==> config.mk <==
export PLATFORM = ihp-sg13g2
export DESIGN_NAME = ttl_quad2_gate_exerciser
export DESIGN_NICKNAME = d
export VERILOG_FILES = /design/src/rtl/ttl_quad2_gate_exerciser.sv
export SDC_FILE = /design/constraint.sdc
export NUM_CORES = 1
export LEC_CHECK = 0
export BUFFER_PORTS_ARGS = -buffer_cell sg13g2_buf_2
export CAP_MARGIN = 10
export CORE_UTILIZATION = 45
export CTS_CLUSTER_DIAMETER = 60
export DETAILED_ROUTE_END_ITERATION = 8
export GPL_TIMING_DRIVEN = 0
export PLACE_DENSITY = 0.68
export SLEW_MARGIN = 5
export SYNTH_ARGS = -nofsm -noshare
export SYNTH_HDL_FRONTEND = slang
export SYNTH_SLANG_ARGS = --single-unit
export TNS_END_PERCENT = 1
==> constraint.sdc <==
create_clock -name clk -period 1.74 [get_ports clk]
set_input_delay 0.522 -clock clk [delete_from_list [all_inputs] [get_ports clk]]
set_output_delay 0.522 -clock clk [all_outputs]
set_load 0.005 [all_outputs]
==> src/rtl/ttl_quad2_gate_exerciser.sv <==
// ttl_quad2_gate_exerciser: walks a quad 2-input gate through its truth table and reports pass or the first failing gate
module ttl_quad2_gate_exerciser #(
  parameter int SETTLE_CYCLES = 16,
  parameter logic [3:0] TRUTH = 4'b0001
) (
  input  logic       clk,
  input  logic       reset,
  input  logic       start,
  output logic [3:0] a_out,
  output logic [3:0] b_out,
  input  logic [3:0] y_in,
  output logic       busy,
  output logic       done,
  output logic       fail,
  output logic [1:0] fail_gate,
  output logic [1:0] fail_step,
  output logic [1:0] fail_vec,
  output logic       fail_y
);
  typedef enum logic [2:0] {IDLE, DRIVE, SETTLE, CHECK, DONE, FAIL} state_t;
  state_t     state_q;
  logic [7:0] cnt_q;
  logic [1:0] step_q;
  logic [3:0] sync1_q, sync2_q;
  logic [1:0] v_d [4];
  logic [3:0] a_d, b_d, exp_d, mis_d;
  logic [1:0] gate_d, vec_d;
  // Per-gate vector for the current step, expected nibble and lowest mismatching gate
  always_comb begin
    a_d = '0;
    b_d = '0;
    exp_d = '0;
    gate_d = '0;
    for (int i = 0; i < 4; i++) begin
      v_d[i] = step_q + 2'(i);
      a_d[i] = v_d[i][0];
      b_d[i] = v_d[i][1];
      exp_d[i] = TRUTH[v_d[i]];
    end
    mis_d = exp_d ^ sync2_q;
    for (int i = 3; i >= 0; i--) gate_d = mis_d[i] ? 2'(i) : gate_d;
    vec_d = step_q + gate_d;
  end
  // Run sequencer with registered status, plus the two-flop synchronizer on y_in
  always_ff @(posedge clk) begin
    if (reset) begin
      state_q <= IDLE;
      cnt_q <= '0;
      step_q <= '0;
      sync1_q <= '0;
      sync2_q <= '0;
      a_out <= '0;
      b_out <= '0;
      busy <= 1'b0;
      done <= 1'b0;
      fail <= 1'b0;
      fail_gate <= '0;
      fail_step <= '0;
      fail_vec <= '0;
      fail_y <= 1'b0;
    end else begin
      sync1_q <= y_in;
      sync2_q <= sync1_q;
      case (state_q)
        IDLE, DONE, FAIL: begin
          if (start) begin
            state_q <= DRIVE;
            step_q <= '0;
            busy <= 1'b1;
            done <= 1'b0;
            fail <= 1'b0;
            fail_gate <= '0;
            fail_step <= '0;
            fail_vec <= '0;
            fail_y <= 1'b0;
          end else begin
            busy <= 1'b0;
            done <= state_q == DONE;
            fail <= state_q == FAIL;
          end
        end
        DRIVE: begin
          a_out <= a_d;
          b_out <= b_d;
          cnt_q <= '0;
          state_q <= SETTLE;
        end
        SETTLE: begin
          cnt_q <= cnt_q + 8'd1;
          state_q <= cnt_q == 8'(SETTLE_CYCLES - 1) ? CHECK : SETTLE;
        end
        CHECK: begin
          if (|mis_d) begin
            state_q <= FAIL;
            fail_gate <= gate_d;
            fail_step <= step_q;
            fail_vec <= vec_d;
            fail_y <= sync2_q[gate_d];
          end else if (step_q == 2'd3) begin
            state_q <= DONE;
          end else begin
            step_q <= step_q + 2'd1;
            state_q <= DRIVE;
          end
        end
        default: state_q <= IDLE;
      endcase
    end
  end
endmodule
==> qor.yml, run 1 <==
insertedDiodeCount: 0
grt_start_max_net_pins: 9
placementRows: 23
finalHoldViolCount: 0
critical_path.max_fanout: 8
wl_metal3_um: 2790
cts_resized: 0
synth-seq-cells: 37
dieArea_um2: 15800
timing.rr.start: "state_q[2]$_SDFFE_PP0P_"
clk_path_buf_depth: 2
syn2layout_area_growth_pct: 19.9
finalInstanceArea_um2: 4430
postPlaceCellArea_um2: 4270
grt_pass1_vias: 1780
ant_nets: 0
slew_headroom_pct: 88.3
grt-ovfl-total: 0
syn_area_um2: 3690
drtIter0Drc: 46
cpPeakStageDelay_ns: 0.31
endpoint_kind: "flop"
rsz0062_at_grt: "false"
critical_path_class: "flop to flop"
synth.distinct_cells: 33
drive_gt1_share_pct: 15.9
slew_viol_final: 0
worstMarginPinSlew_ns: 0.292
final.setup.tns_ns: 0
vdd_drop_max_mv: 6.40
vias: 1729
die_width_um: 126
cts_setup_buffers: 0
dp_cells: 300
min_path_type: "flop to flop"
initial_core_util_pct: 47.1
die_h_um: 126
antenna_found_initial: 0
nWellTaps: 0
dp_hpwl_um: 4580
drv_cap: 0
post-route-util_pct: 56.5
via_per_inst: 5.51
final-setup-viol-count: 0
worstHoldStart: "sync1_q[3]$_SDFF_PP0_"
ys_seq_area_share_pct: 49.1
ys_warn_count: 1
cp_slowest_cell: "nor2b_1"
max_freq_mhz: 696
avgSynthCellArea_um2: 16.3
r2r_setup_slack_ns: 0.30
grt_pass1_wl_um: 10200
fin_skew_ns: 0.00470
netlist_instances: 227
clkTransAtPathRegs_ns: 0.04
r2r_end: "cnt_q[5]$_SDFFE_PP0P_"
hold-path-endpoint: "sync2_q[3]$_SDFF_PP0_"
finalWirelength_um: 6220
min_period_ns: 1.44
hold_buffers: 0
cts.sinks: 37
power.density_nw_per_um2: 485
drv_fanout: 0
cts.htree.levels: 3
cp.required_ns: 1.84
io-pin-count: 25
status: "finished, final reports clean"
r2r_cells: 7
tritoncts: "done"
wire_per_inst_um: 19.8
critPathArrivalTime_ns: 1.54
io_buffers: 24
metal2_length_um: 3150
clockRootBuffer: "buf_4"
leakage_uw: 0.228
finalNonFillerCells: 314
hold_depth: 1
gp_congestion: 0.468
path_cells: "buf_2, buf_1, nor2b_2, nor2b_1, nor2_1, o21ai_1, a21oi_1"
nets: 320
drc: 0
grt_use_total_pct: 5.84
drt_first_pass_iters: 4
core_area_um2: 7850
yosys_most_used_dff: "dfrbpq_1"
clock_latency_ns: 0.23
metal4_length_um: 276
fin_crit_sh_pct: 82.6
cts_made_buffers: 9
startpoint_type: "flop"
-- cells by family (layout without fill, tap and decap cells) --
group,Yosys count,in the layout,synth area share [%]
AO/OA/AOI/OAI,58,58,15.2
XOR/XNOR,1,1,0.393
buffers and inverters,23,74,7.66
flip-flops,37,37,49.1
multiplexers,8,8,3.93
other,1,37,0.196
AND/OR/NAND/NOR,99,99,23.5
-- synthesized netlist by cell type, types with 4 or more instances --
library cell / number / area, um2
buf_8: 5 / 118
inv_1: 8 / 43.5
a22oi_1: 6 / 65.1
nor2_1: 21 / 152
nor3_1: 7 / 63.5
and2_1: 10 / 90.7
nor2b_1: 13 / 118
nand3_1: 7 / 63.5
o21ai_1: 23 / 209
mux2_1: 8 / 145
dfrbpq_1: 37 / 1810
a21oi_1: 24 / 218
buf_1: 6 / 43.5
nand2_1: 18 / 131
a221oi_1: 4 / 58.1
nand2b_1: 8 / 72.6
-- layout by cell type (no fill, tap or decap) --
| cell | n |
|---|---|
| nor4_1 | 2 |
| xnor2_1 | 1 |
| nor3_1 | 7 |
| and2_2 | 1 |
| mux2_1 | 8 |
| buf_4 | 10 |
| nand2_1 | 18 |
| or2_1 | 1 |
| nand2b_1 | 8 |
| inv_1 | 11 |
| buf_8 | 5 |
| buf_16 | 1 |
| buf_1 | 20 |
| nor2_1 | 21 |
| tiehi | 37 |
| dfrbpq_1 | 37 |
| and2_1 | 10 |
| a221oi_1 | 4 |
| nor2b_1 | 13 |
| buf_2 | 27 |
| nand4_1 | 2 |
| a21oi_1 | 24 |
| a21o_1 | 1 |
| or4_2 | 1 |
| and4_1 | 1 |
| nor2_2 | 1 |
| nand3b_1 | 2 |
| or2_2 | 1 |
| o21ai_1 | 23 |
| nand2_2 | 1 |
| nor2b_2 | 2 |
| nand3_1 | 7 |
| a22oi_1 | 6 |
-- through the flow --
stage / power [uW] / hold slack [ns] / worst slack (ns)
floorplan: 1630 / 0.246 / 0.514
CTS: 2170 / 0.255 / 0.139
detailed placement: 1760 / 0.248 / 0.0886
finish: 2150 / 0.254 / 0.304
global route: 2260 / 0.264 / 0.158
global placement: 1750 / 0.247 / 0.312
-- routing by layer --
metal | part of all wire [%] | global-route usage (%) | vias to the layer above
Metal2 | 51 | 14.3 | 727
Metal5 | 0.032 | 0 | -
Metal1 | - | - | 944
Metal3 | 45 | 9.35 | 56
Metal4 | 4.4 | 0.392 | 2
-- critical path: cells and delay by family, from the launching register on --
kind | cells | cell delay [ns]
compound gates | 2 | 0.22
buf+inv | 2 | 0.21
simple gates | 3 | 0.72
flops | 1 | 0.17
-- final cells by class --
cell class,instances,area [um2]
fillers,472,3410
tie cells,37,269
flip-flops and latches,37,1810
multi-input cells,166,1590
repair buffers,39,328
plain buffers,15,240
clock inverters,3,16.3
inverters,8,43.5
clock buffers,9,131
-- worst max-delay path by stage --
stage               slack, ns                    start  cells after the start                 endpoint
global placement         0.31    sync2_q[1]$_SDFF_PP0_                      6  state_q[0]$_SDFFE_PP0P_
global route             0.16  state_q[2]$_SDFFE_PP0P_                      7    cnt_q[1]$_SDFFE_PP0P_
finish                   0.30  state_q[2]$_SDFFE_PP0P_                      7    cnt_q[5]$_SDFFE_PP0P_
detailed placement       0.09                    reset                      8    cnt_q[2]$_SDFFE_PP0P_
floorplan                0.51    sync2_q[1]$_SDFF_PP0_                      6  state_q[0]$_SDFFE_PP0P_
CTS                      0.14    sync2_q[1]$_SDFF_PP0_                      7  state_q[0]$_SDFFE_PP0P_
-- registers in the layout, summed over array words and instances, names as in the netlist, 2 cells and up --
register / flops
cnt_q: 8
b_out: 4
sync1_q: 4
sync2_q: 4
state_q: 3
a_out: 2
fail_gate: 2
fail_step: 2
fail_vec: 2
step_q: 2
-- report_power, final --
group / switching, uW / internal, uW
Clock: 199 / 195
Combinational: 254 / 186
Sequential: 44.8 / 1270
Power figures use the tool's default switching activity.
==> run 2, diff against run 1 <==
--- a/config.mk
+++ b/config.mk
@@ -5,13 +5,14 @@
 export SDC_FILE = /design/constraint.sdc
 export NUM_CORES = 1
 export LEC_CHECK = 0
+export ABC_AREA = 1
 export BUFFER_PORTS_ARGS = -buffer_cell sg13g2_buf_2
 export CAP_MARGIN = 10
 export CORE_UTILIZATION = 45
 export CTS_CLUSTER_DIAMETER = 60
 export DETAILED_ROUTE_END_ITERATION = 8
 export GPL_TIMING_DRIVEN = 0
-export PLACE_DENSITY = 0.68
+export PLACE_DENSITY = 0.69
 export SLEW_MARGIN = 5
 export SYNTH_ARGS = -nofsm -noshare
 export SYNTH_HDL_FRONTEND = slang
==> constraint.sdc (replaced) <==
create_clock -name clk -period 1.4 [get_ports clk]
set_input_delay 0.42 -clock clk [delete_from_list [all_inputs] [get_ports clk]]
set_output_delay 0.42 -clock clk [all_outputs]
set_load 0.005 [all_outputs]
==> run 2 against run 1 <==
Effect of this change: non-clock buffer count fell by 14; synthesized area shrank 13%; clock skew grew 0.0010 ns; combinational power decreased by 18%; final cell count fell by 10%; synthesized cell count down 11%; maximum frequency grew 6.5%; clock power increased by 22%; sequential cell count did not move; critical path depth grew 4; count of clock-buffer cells in the layout is the same; largest power group unchanged.
==> qor.yml, run 2 <==
status: "finished, final reports clean"  # unchanged
critical_path_class: "flop to flop"  # unchanged
power.density_nw_per_um2: 606  # was 485 nW/um2
timing.rr.start: "step_q[1]$_SDFFE_PP0P_"  # was state_q[2]$_SDFFE_PP0P_
gp_congestion: 0.467  # was 0.468
clockRootBuffer: "buf_4"  # unchanged
grt_pass1_wl_um: 8330  # was 10200 um
multiInputGateArea_um2: 1240  # was 1590 um2
tritoncts: "done"  # unchanged
syn_area_um2: 3230  # was 3690 um2
path_delay_family: "simple AND/OR/NAND/NOR gates"  # unchanged
place_ws_ns: -0.0380  # was 0.0886 ns
seqCellArea_um2: 1820  # was 1810 um2
cts.htree.levels: 3  # unchanged
crit_end: "fail_gate[1]$_SDFFE_PP0P_"  # was cnt_q[5]$_SDFFE_PP0P_
r2r_cells: 11  # was 7
largest-register: "cnt_q"  # unchanged
vdd_drop_max_mv: 4.89  # was 6.40 mV
ant_nets: 0  # unchanged
placementRows: 22  # was 23
crit_buf_inv: 3  # was 2
min_period_ns: 1.35  # was 1.44 ns
finalPower_uw: 2400  # was 2150 uW
metal4_length_um: 126  # was 276 um
die_width_um: 120  # was 126 um
grt_start_max_net_pins: 9  # unchanged
avgSynthCellArea_um2: 16.0  # was 16.3 um2
synth_top_area_share_pct: 56.2  # was 49.1%
final-setup-viol-count: 0  # unchanged
insertedDiodeCount: 0  # unchanged
layout_common_cells: "tiehi, dfrbpq_1, buf_2, nand2_1, inv_1"  # was dfrbpq_1, tiehi, buf_2
layout_commonest_cell: "tiehi"
finalHoldViolCount: 0  # unchanged
cp_slowest_cell: "dfrbpq_2"  # was nor2b_1
grt_use_total_pct: 5.39  # was 5.84%
leakage_uw: 0.204  # was 0.228 uW
critPathArrivalTime_ns: 1.45  # was 1.54 ns
min_path_type: "flop to flop"  # unchanged
drt_first_pass_iters: 4  # unchanged
worstMarginPinSlew_ns: 0.271  # was 0.292 ns
dp_hpwl_um: 3970  # was 4580 um
clock_latency_ns: 0.22  # was 0.23 ns
initial_core_util_pct: 46.2  # was 47.1%
grt_pass1_vias: 1458  # was 1780
crit_top_cell: "nand2_2"
fin_ws_ns: 0.0509  # was 0.304 ns
die_h_um: 120  # was 126 um
synth.most_common_cell: "dfrbpq_1"  # unchanged
yosys_most_used_dff: "dfrbpq_1"  # unchanged
grt-busiest-layer: "Metal2"  # unchanged
slew_headroom_pct: 89.2  # was 88.3%
wire_per_inst_um: 18.4  # was 19.8 um
io_buffers: 23  # was 24
yosysTopAreaCell: "dfrbpq_1"  # unchanged
wl_metal3_um: 2060  # was 2790 um
antenna_found_initial: 0  # unchanged
ys_warn_count: 1  # unchanged
yosys-top-cells-count: "dfrbpq_1, nand2_1, inv_1"  # was dfrbpq_1, a21oi_1, o21ai_1
path_cells: "buf_8, buf_4, nand2_2, xnor2_1, and2_2, nand2_2, nand2_2, inv_4, nor2b_2, a22oi_1, nor2_1"  # was buf_2, buf_1, nor2b_2, nor2b_1, nor2_1, o21ai_1, a21oi_1
grt-ovfl-total: 0  # unchanged
netlist_instances: 201  # was 227
clkTransAtPathRegs_ns: 0.04  # about the same
synth.distinct_cells: 25  # was 33
metal4_usage_pct: 0  # was 0.392%
drc: 0  # unchanged
clk_path_buf_depth: 2  # unchanged
r2r_setup_slack_ns: 0.05  # was 0.30 ns
syn2layout_area_growth_pct: 22.9  # was 19.9%
slew_viol_final: 0  # unchanged
fin_skew_ns: 0.00573  # was 0.00470 ns
via_per_inst: 5.16  # was 5.51
nFillCells: 400  # was 472
cp.required_ns: 1.50  # was 1.84 ns
critical_path.max_fanout: 8  # unchanged
drive_gt1_share_pct: 19.9  # was 15.9%
cts.sinks: 37  # unchanged
nWellTaps: 0  # unchanged
startpoint_type: "flop"  # unchanged
nets: 288  # was 320
endpoint_kind: "flop"  # unchanged
max_freq_mhz: 741  # was 696 MHz
cp.depth: 11  # was 7
dieArea_um2: 14300  # was 15800 um2
fin_hold_ws_ns: 0.261  # was 0.254 ns
ys_seq_area_share_pct: 56.2  # was 49.1%
drv_cap: 0  # unchanged
io-pin-count: 25  # unchanged
cts_made_buffers: 9  # unchanged
cpPeakStageDelay_ns: 0.20  # was 0.31 ns
finalInstanceArea_um2: 3960  # was 4430 um2
grtUsagemetal3_pct: 7.90  # was 9.35%
core_area_um2: 6990  # was 7850 um2
postPlaceCellArea_um2: 3740  # was 4270 um2
r2r_end: "fail_gate[1]$_SDFFE_PP0P_"  # was cnt_q[5]$_SDFFE_PP0P_
finalWirelength_um: 5180  # was 6220 um
synth-seq-cells: 37  # unchanged
largest_reg_flops: 8  # unchanged
synth_area_leaders: "dfrbpq_1, nand2_1, a21oi_1"  # was dfrbpq_1, a21oi_1, o21ai_1
fin_crit_sh_pct: 96.4  # was 82.6%
final.setup.tns_ns: 0  # unchanged
gr-usage-metal2_pct: 14.5  # was 14.3%
drtIter0Drc: 79  # was 46
crit_start: "step_q[1]$_SDFFE_PP0P_"  # was state_q[2]$_SDFFE_PP0P_
drv_fanout: 0  # unchanged
vias: 1456  # was 1729
metal2_length_um: 3000  # was 3150 um
[run 2: cell count changes after synthesis, moves of 3 or more]
| cell | before | now |
|---|---|---|
| a21oi_1 | 24 | 16 |
| a221oi_1 | 4 | 0 |
| and2_1 | 10 | 1 |
| buf_8 | 5 | 1 |
| inv_1 | 8 | 22 |
| mux2_1 | 8 | 0 |
| nand2_1 | 18 | 28 |
| nand2b_1 | 8 | 3 |
| nand3_1 | 7 | 13 |
| nor3_2 | 0 | 3 |
| o21ai_1 | 23 | 12 |
| xnor2_1 | 1 | 4 |
[run 2: cell type report]
type | count | share of cell area [%]
multi-input combinational | 133 | 31.3
sequential | 37 | 45.8
tie | 37 | 6.77
timing repair buffer | 33 | 7.28
clock buffer | 9 | 3.30
inverter | 23 | 3.39
buffer | 7 | 1.74
clock inverter | 3 | 0.412
[run 2: worst min-delay path by stage]
stage | from | to | cells after the start
floorplan | sync1_q[0]$_SDFF_PP0_ | sync2_q[0]$_SDFF_PP0_ | 1
global placement | sync1_q[3]$_SDFF_PP0_ | sync2_q[3]$_SDFF_PP0_ | 1
detailed placement | sync1_q[3]$_SDFF_PP0_ | sync2_q[3]$_SDFF_PP0_ | 1
CTS | sync1_q[3]$_SDFF_PP0_ | sync2_q[3]$_SDFF_PP0_ | 1
global route | sync1_q[2]$_SDFF_PP0_ | sync2_q[2]$_SDFF_PP0_ | 1
finish | sync1_q[3]$_SDFF_PP0_ | sync2_q[3]$_SDFF_PP0_ | 1
[run 2: timing repair]
action,4_1_cts,5_1_grt
pin swaps,0,6
gates resized for setup,3,12
endpoints found under the setup margin,9,9
setup buffers,0,4
hold buffers,0,0
[run 2: report_power, final]
group / internal, uW / switching, uW
clock network: 242 / 238
registers: 1530 / 34.3
logic: 145 / 214
total: 1910 / 487
[run 2: routing by layer]
layer	up-vias	share of wire, %
Metal1	810	-
Metal2	613	58
Metal3	33	40
Metal4	0	2.4
Metal5	-	0
[run 2: cell families after synthesis]
logic type / Yosys count / synth area share [%]
AOI/OAI and AO/OA: 37 / 11.1
DFF: 37 / 56.2
buffers and inverters: 30 / 6.19
xor gates and xnor gates: 4 / 1.80
other: 1 / 0.225
and+or+nand+nor: 92 / 24.5
[run 2: stage by stage]
step	util [%]	instances
floorplan	-	237
global placement	52.9	260
detailed placement	53.5	266
CTS	55.7	278
global route	56.8	282
finish	56.8	282
==> run 3, diff against run 2 <==
--- a/config.mk
+++ b/config.mk
@@ -13,6 +13,8 @@
 export DETAILED_ROUTE_END_ITERATION = 8
 export GPL_TIMING_DRIVEN = 0
 export PLACE_DENSITY = 0.69
+export RECOVER_POWER = 25
+export SETUP_SLACK_MARGIN = 0.05
 export SLEW_MARGIN = 5
 export SYNTH_ARGS = -nofsm -noshare
 export SYNTH_HDL_FRONTEND = slang
==> run 3 against run 2 <==
Effect of this change: power decreased by 0.33%; count of clock-buffer cells in the layout is the same; via count decreased by 0.96%; critical endpoint unchanged; sequential cell count stayed put; utilization fell by 0.23 points; largest cell class unchanged; die area did not move; critical path depth unchanged; maximum frequency up 6.1%; clock power fell by 1%; non-clock buffer count down 1; register-to-register slack improved by 0.08 ns; final cell count shrank 0.35%.
==> qor.yml, run 3 (synthesized netlist as in run 2, its figures left out) <==
cp.required_ns: 1.50  # about the same
grt_pass1_wl_um: 8370  # was 8330 um
clock_latency_ns: 0.22  # about the same
via_per_inst: 5.13  # was 5.16
min_period_ns: 1.27  # was 1.35 ns
placementRows: 22  # unchanged
crit_buf_inv: 3  # unchanged
fin_ws_ns: 0.128  # was 0.0509 ns
post-route-util_pct: 56.5  # was 56.8%
drv_fanout: 0  # unchanged
cts.sinks: 37  # unchanged
drc: 0  # unchanged
wire_per_inst_um: 18.1  # was 18.4 um
power.density_nw_per_um2: 606  # about the same
status: "finished, final reports clean"  # unchanged
die_width_um: 120  # unchanged
path_cells: "buf_8, buf_8, nand2_2, xnor2_1, and2_2, nand2_2, nand2_2, inv_4, nor2b_2, a22oi_1, nor2_1"  # was buf_8, buf_4, nand2_2, xnor2_1, and2_2, nand2_2, nand2_2, inv_4, nor2b_2, a22oi_1, nor2_1
nWellTaps: 0  # unchanged
vias: 1442  # was 1456
dieArea_um2: 14300  # unchanged
place_ws_ns: -0.0380  # unchanged
grt_pass1_vias: 1469  # was 1458
drt_first_pass_iters: 4  # unchanged
cp_slowest_cell: "dfrbpq_2"  # unchanged
max_freq_mhz: 786  # was 741 MHz
nets: 287  # was 288
grt-ovfl-total: 0  # unchanged
tritoncts: "done"  # unchanged
initial_core_util_pct: 46.2  # unchanged
slew_headroom_pct: 89.0  # was 89.2%
postPlaceCellArea_um2: 3740  # unchanged
drive_gt1_share_pct: 16.4  # was 19.9%
swShare_pct: 20.0  # was 20.3%
critPathArrivalTime_ns: 1.37  # was 1.45 ns
seqPwrFrac_pct: 65.2  # was 65.1%
pwr-share-comb_pct: 14.9  # was 15.0%
fin_skew_ns: 0.00462  # was 0.00573 ns
grt_start_max_net_pins: 9  # unchanged
finalInstanceArea_um2: 3950  # was 3960 um2
grt_use_total_pct: 5.41  # was 5.39%
ant_nets: 0  # unchanged
fin_hold_ws_ns: 0.261  # about the same
dp_hpwl_um: 3970  # unchanged
largest_reg_flops: 8  # unchanged
vdd_drop_max_mv: 4.45  # was 4.89 mV
rsz0062_at_grt: "true"
drv_cap: 0  # unchanged
layout_common_cells: "tiehi, dfrbpq_1, nand2_1"  # was tiehi, dfrbpq_1, buf_2, nand2_1, inv_1
critical_path_class: "flop to flop"  # unchanged
hold_buffers: 0  # unchanged
clkTransAtPathRegs_ns: 0.04  # about the same
finalHoldViolCount: 0  # unchanged
finalWirelength_um: 5070  # was 5180 um
critical_path.max_fanout: 8  # unchanged
gp_congestion: 0.467  # unchanged
core_area_um2: 6990  # unchanged
p_clk_share_pct: 19.8  # was 20.0%
min_path_type: "flop to flop"  # unchanged
die_h_um: 120  # unchanged
drtIter0Drc: 81  # was 79
worstMarginPinSlew_ns: 0.276  # was 0.271 ns
internal_power_uw: 1910  # about the same
path_delay_family: "simple AND/OR/NAND/NOR gates"  # unchanged
crit_top_cell: "nand2_2"  # unchanged
largest-register: "cnt_q"  # unchanged
clockRootBuffer: "buf_4"  # unchanged
syn2layout_area_growth_pct: 22.4  # was 22.9%
cts.htree.levels: 3  # unchanged
antenna_found_initial: 0  # unchanged
slew_viol_final: 0  # unchanged
startpoint_type: "flop"  # unchanged
io_buffers: 23  # unchanged
io-pin-count: 25  # unchanged
cts_made_buffers: 9  # unchanged
endpoint_kind: "flop"  # unchanged
layout_commonest_cell: "tiehi"  # unchanged
insertedDiodeCount: 0  # unchanged
final-setup-viol-count: 0  # unchanged
switching_power_uw: 480  # was 487 uW
leakage_uw: 0.204  # about the same
finalPower_uw: 2390  # was 2400 uW
clk_path_buf_depth: 2  # unchanged
fin_crit_sh_pct: 90.8  # was 96.4%
cpPeakStageDelay_ns: 0.19  # was 0.20 ns
## run 3: cell count changes in the layout (fill, tap and decap cells not counted), sizes merged
cell  delta
buf      -1
## run 3: per-layer routing
metal / routed length [um] / vias up / global-route usage [%]
Metal1: - / 806 / -
Metal5: 0 / - / 0
Metal4: 73 / 0 / 0
Metal2: 2960 / 613 / 14.5
Metal3: 2040 / 23 / 7.96
## run 3: final timing paths
| kind | endpoint | from | slack [ns] | cells past startpoint |
|---|---|---|---|---|
| hold reg to reg | sync2_q[3]$_SDFF_PP0_ | sync1_q[3]$_SDFF_PP0_ | 0.26 | 1 |
| setup / recovery | fail_gate[1]$_SDFFE_PP0P_ | step_q[1]$_SDFFE_PP0P_ | 0.13 | 11 |
| hold / removal | sync2_q[3]$_SDFF_PP0_ | sync1_q[3]$_SDFF_PP0_ | 0.26 | 1 |
| setup reg to reg | fail_gate[1]$_SDFFE_PP0P_ | step_q[1]$_SDFFE_PP0P_ | 0.13 | 11 |
## run 3: area by class of cell
cell class	count	area [um2]
fill	401	3040
sequential	37	1820
multi-input combinational	133	1240
timing repair buffer	32	272
tie	37	269
inverter	23	134
clock buffer	9	131
buffer	7	68.9
clock inverter	3	16.3
## run 3: power groups by stage
stage / clock network, uW / registers [uW] / logic (uW)
CTS: 493 / 1560 / 342
detailed placement: 0 / 1580 / 332
floorplan: 0 / 1570 / 229
finish: 475 / 1560 / 357
global route: 540 / 1570 / 402
global placement: 0 / 1570 / 321
## run 3: metrics by stage
step	instances	setup TNS, ns
6_report	281	0
5_1_grt	281	0
4_1_cts	279	0
3_5_place_dp	266	-0.216
3_3_place_gp	260	0
2_1_floorplan	237	0
## run 3: what timing repair did
item / in CTS / in global routing
gates resized for setup: 4 / 12
setup buffers: 1 / 2
pin swaps: 1 / 5
cloned: 0 / 0
endpoints found under the setup margin: 9 / 10
hold endpoints to repair: 0 / 0
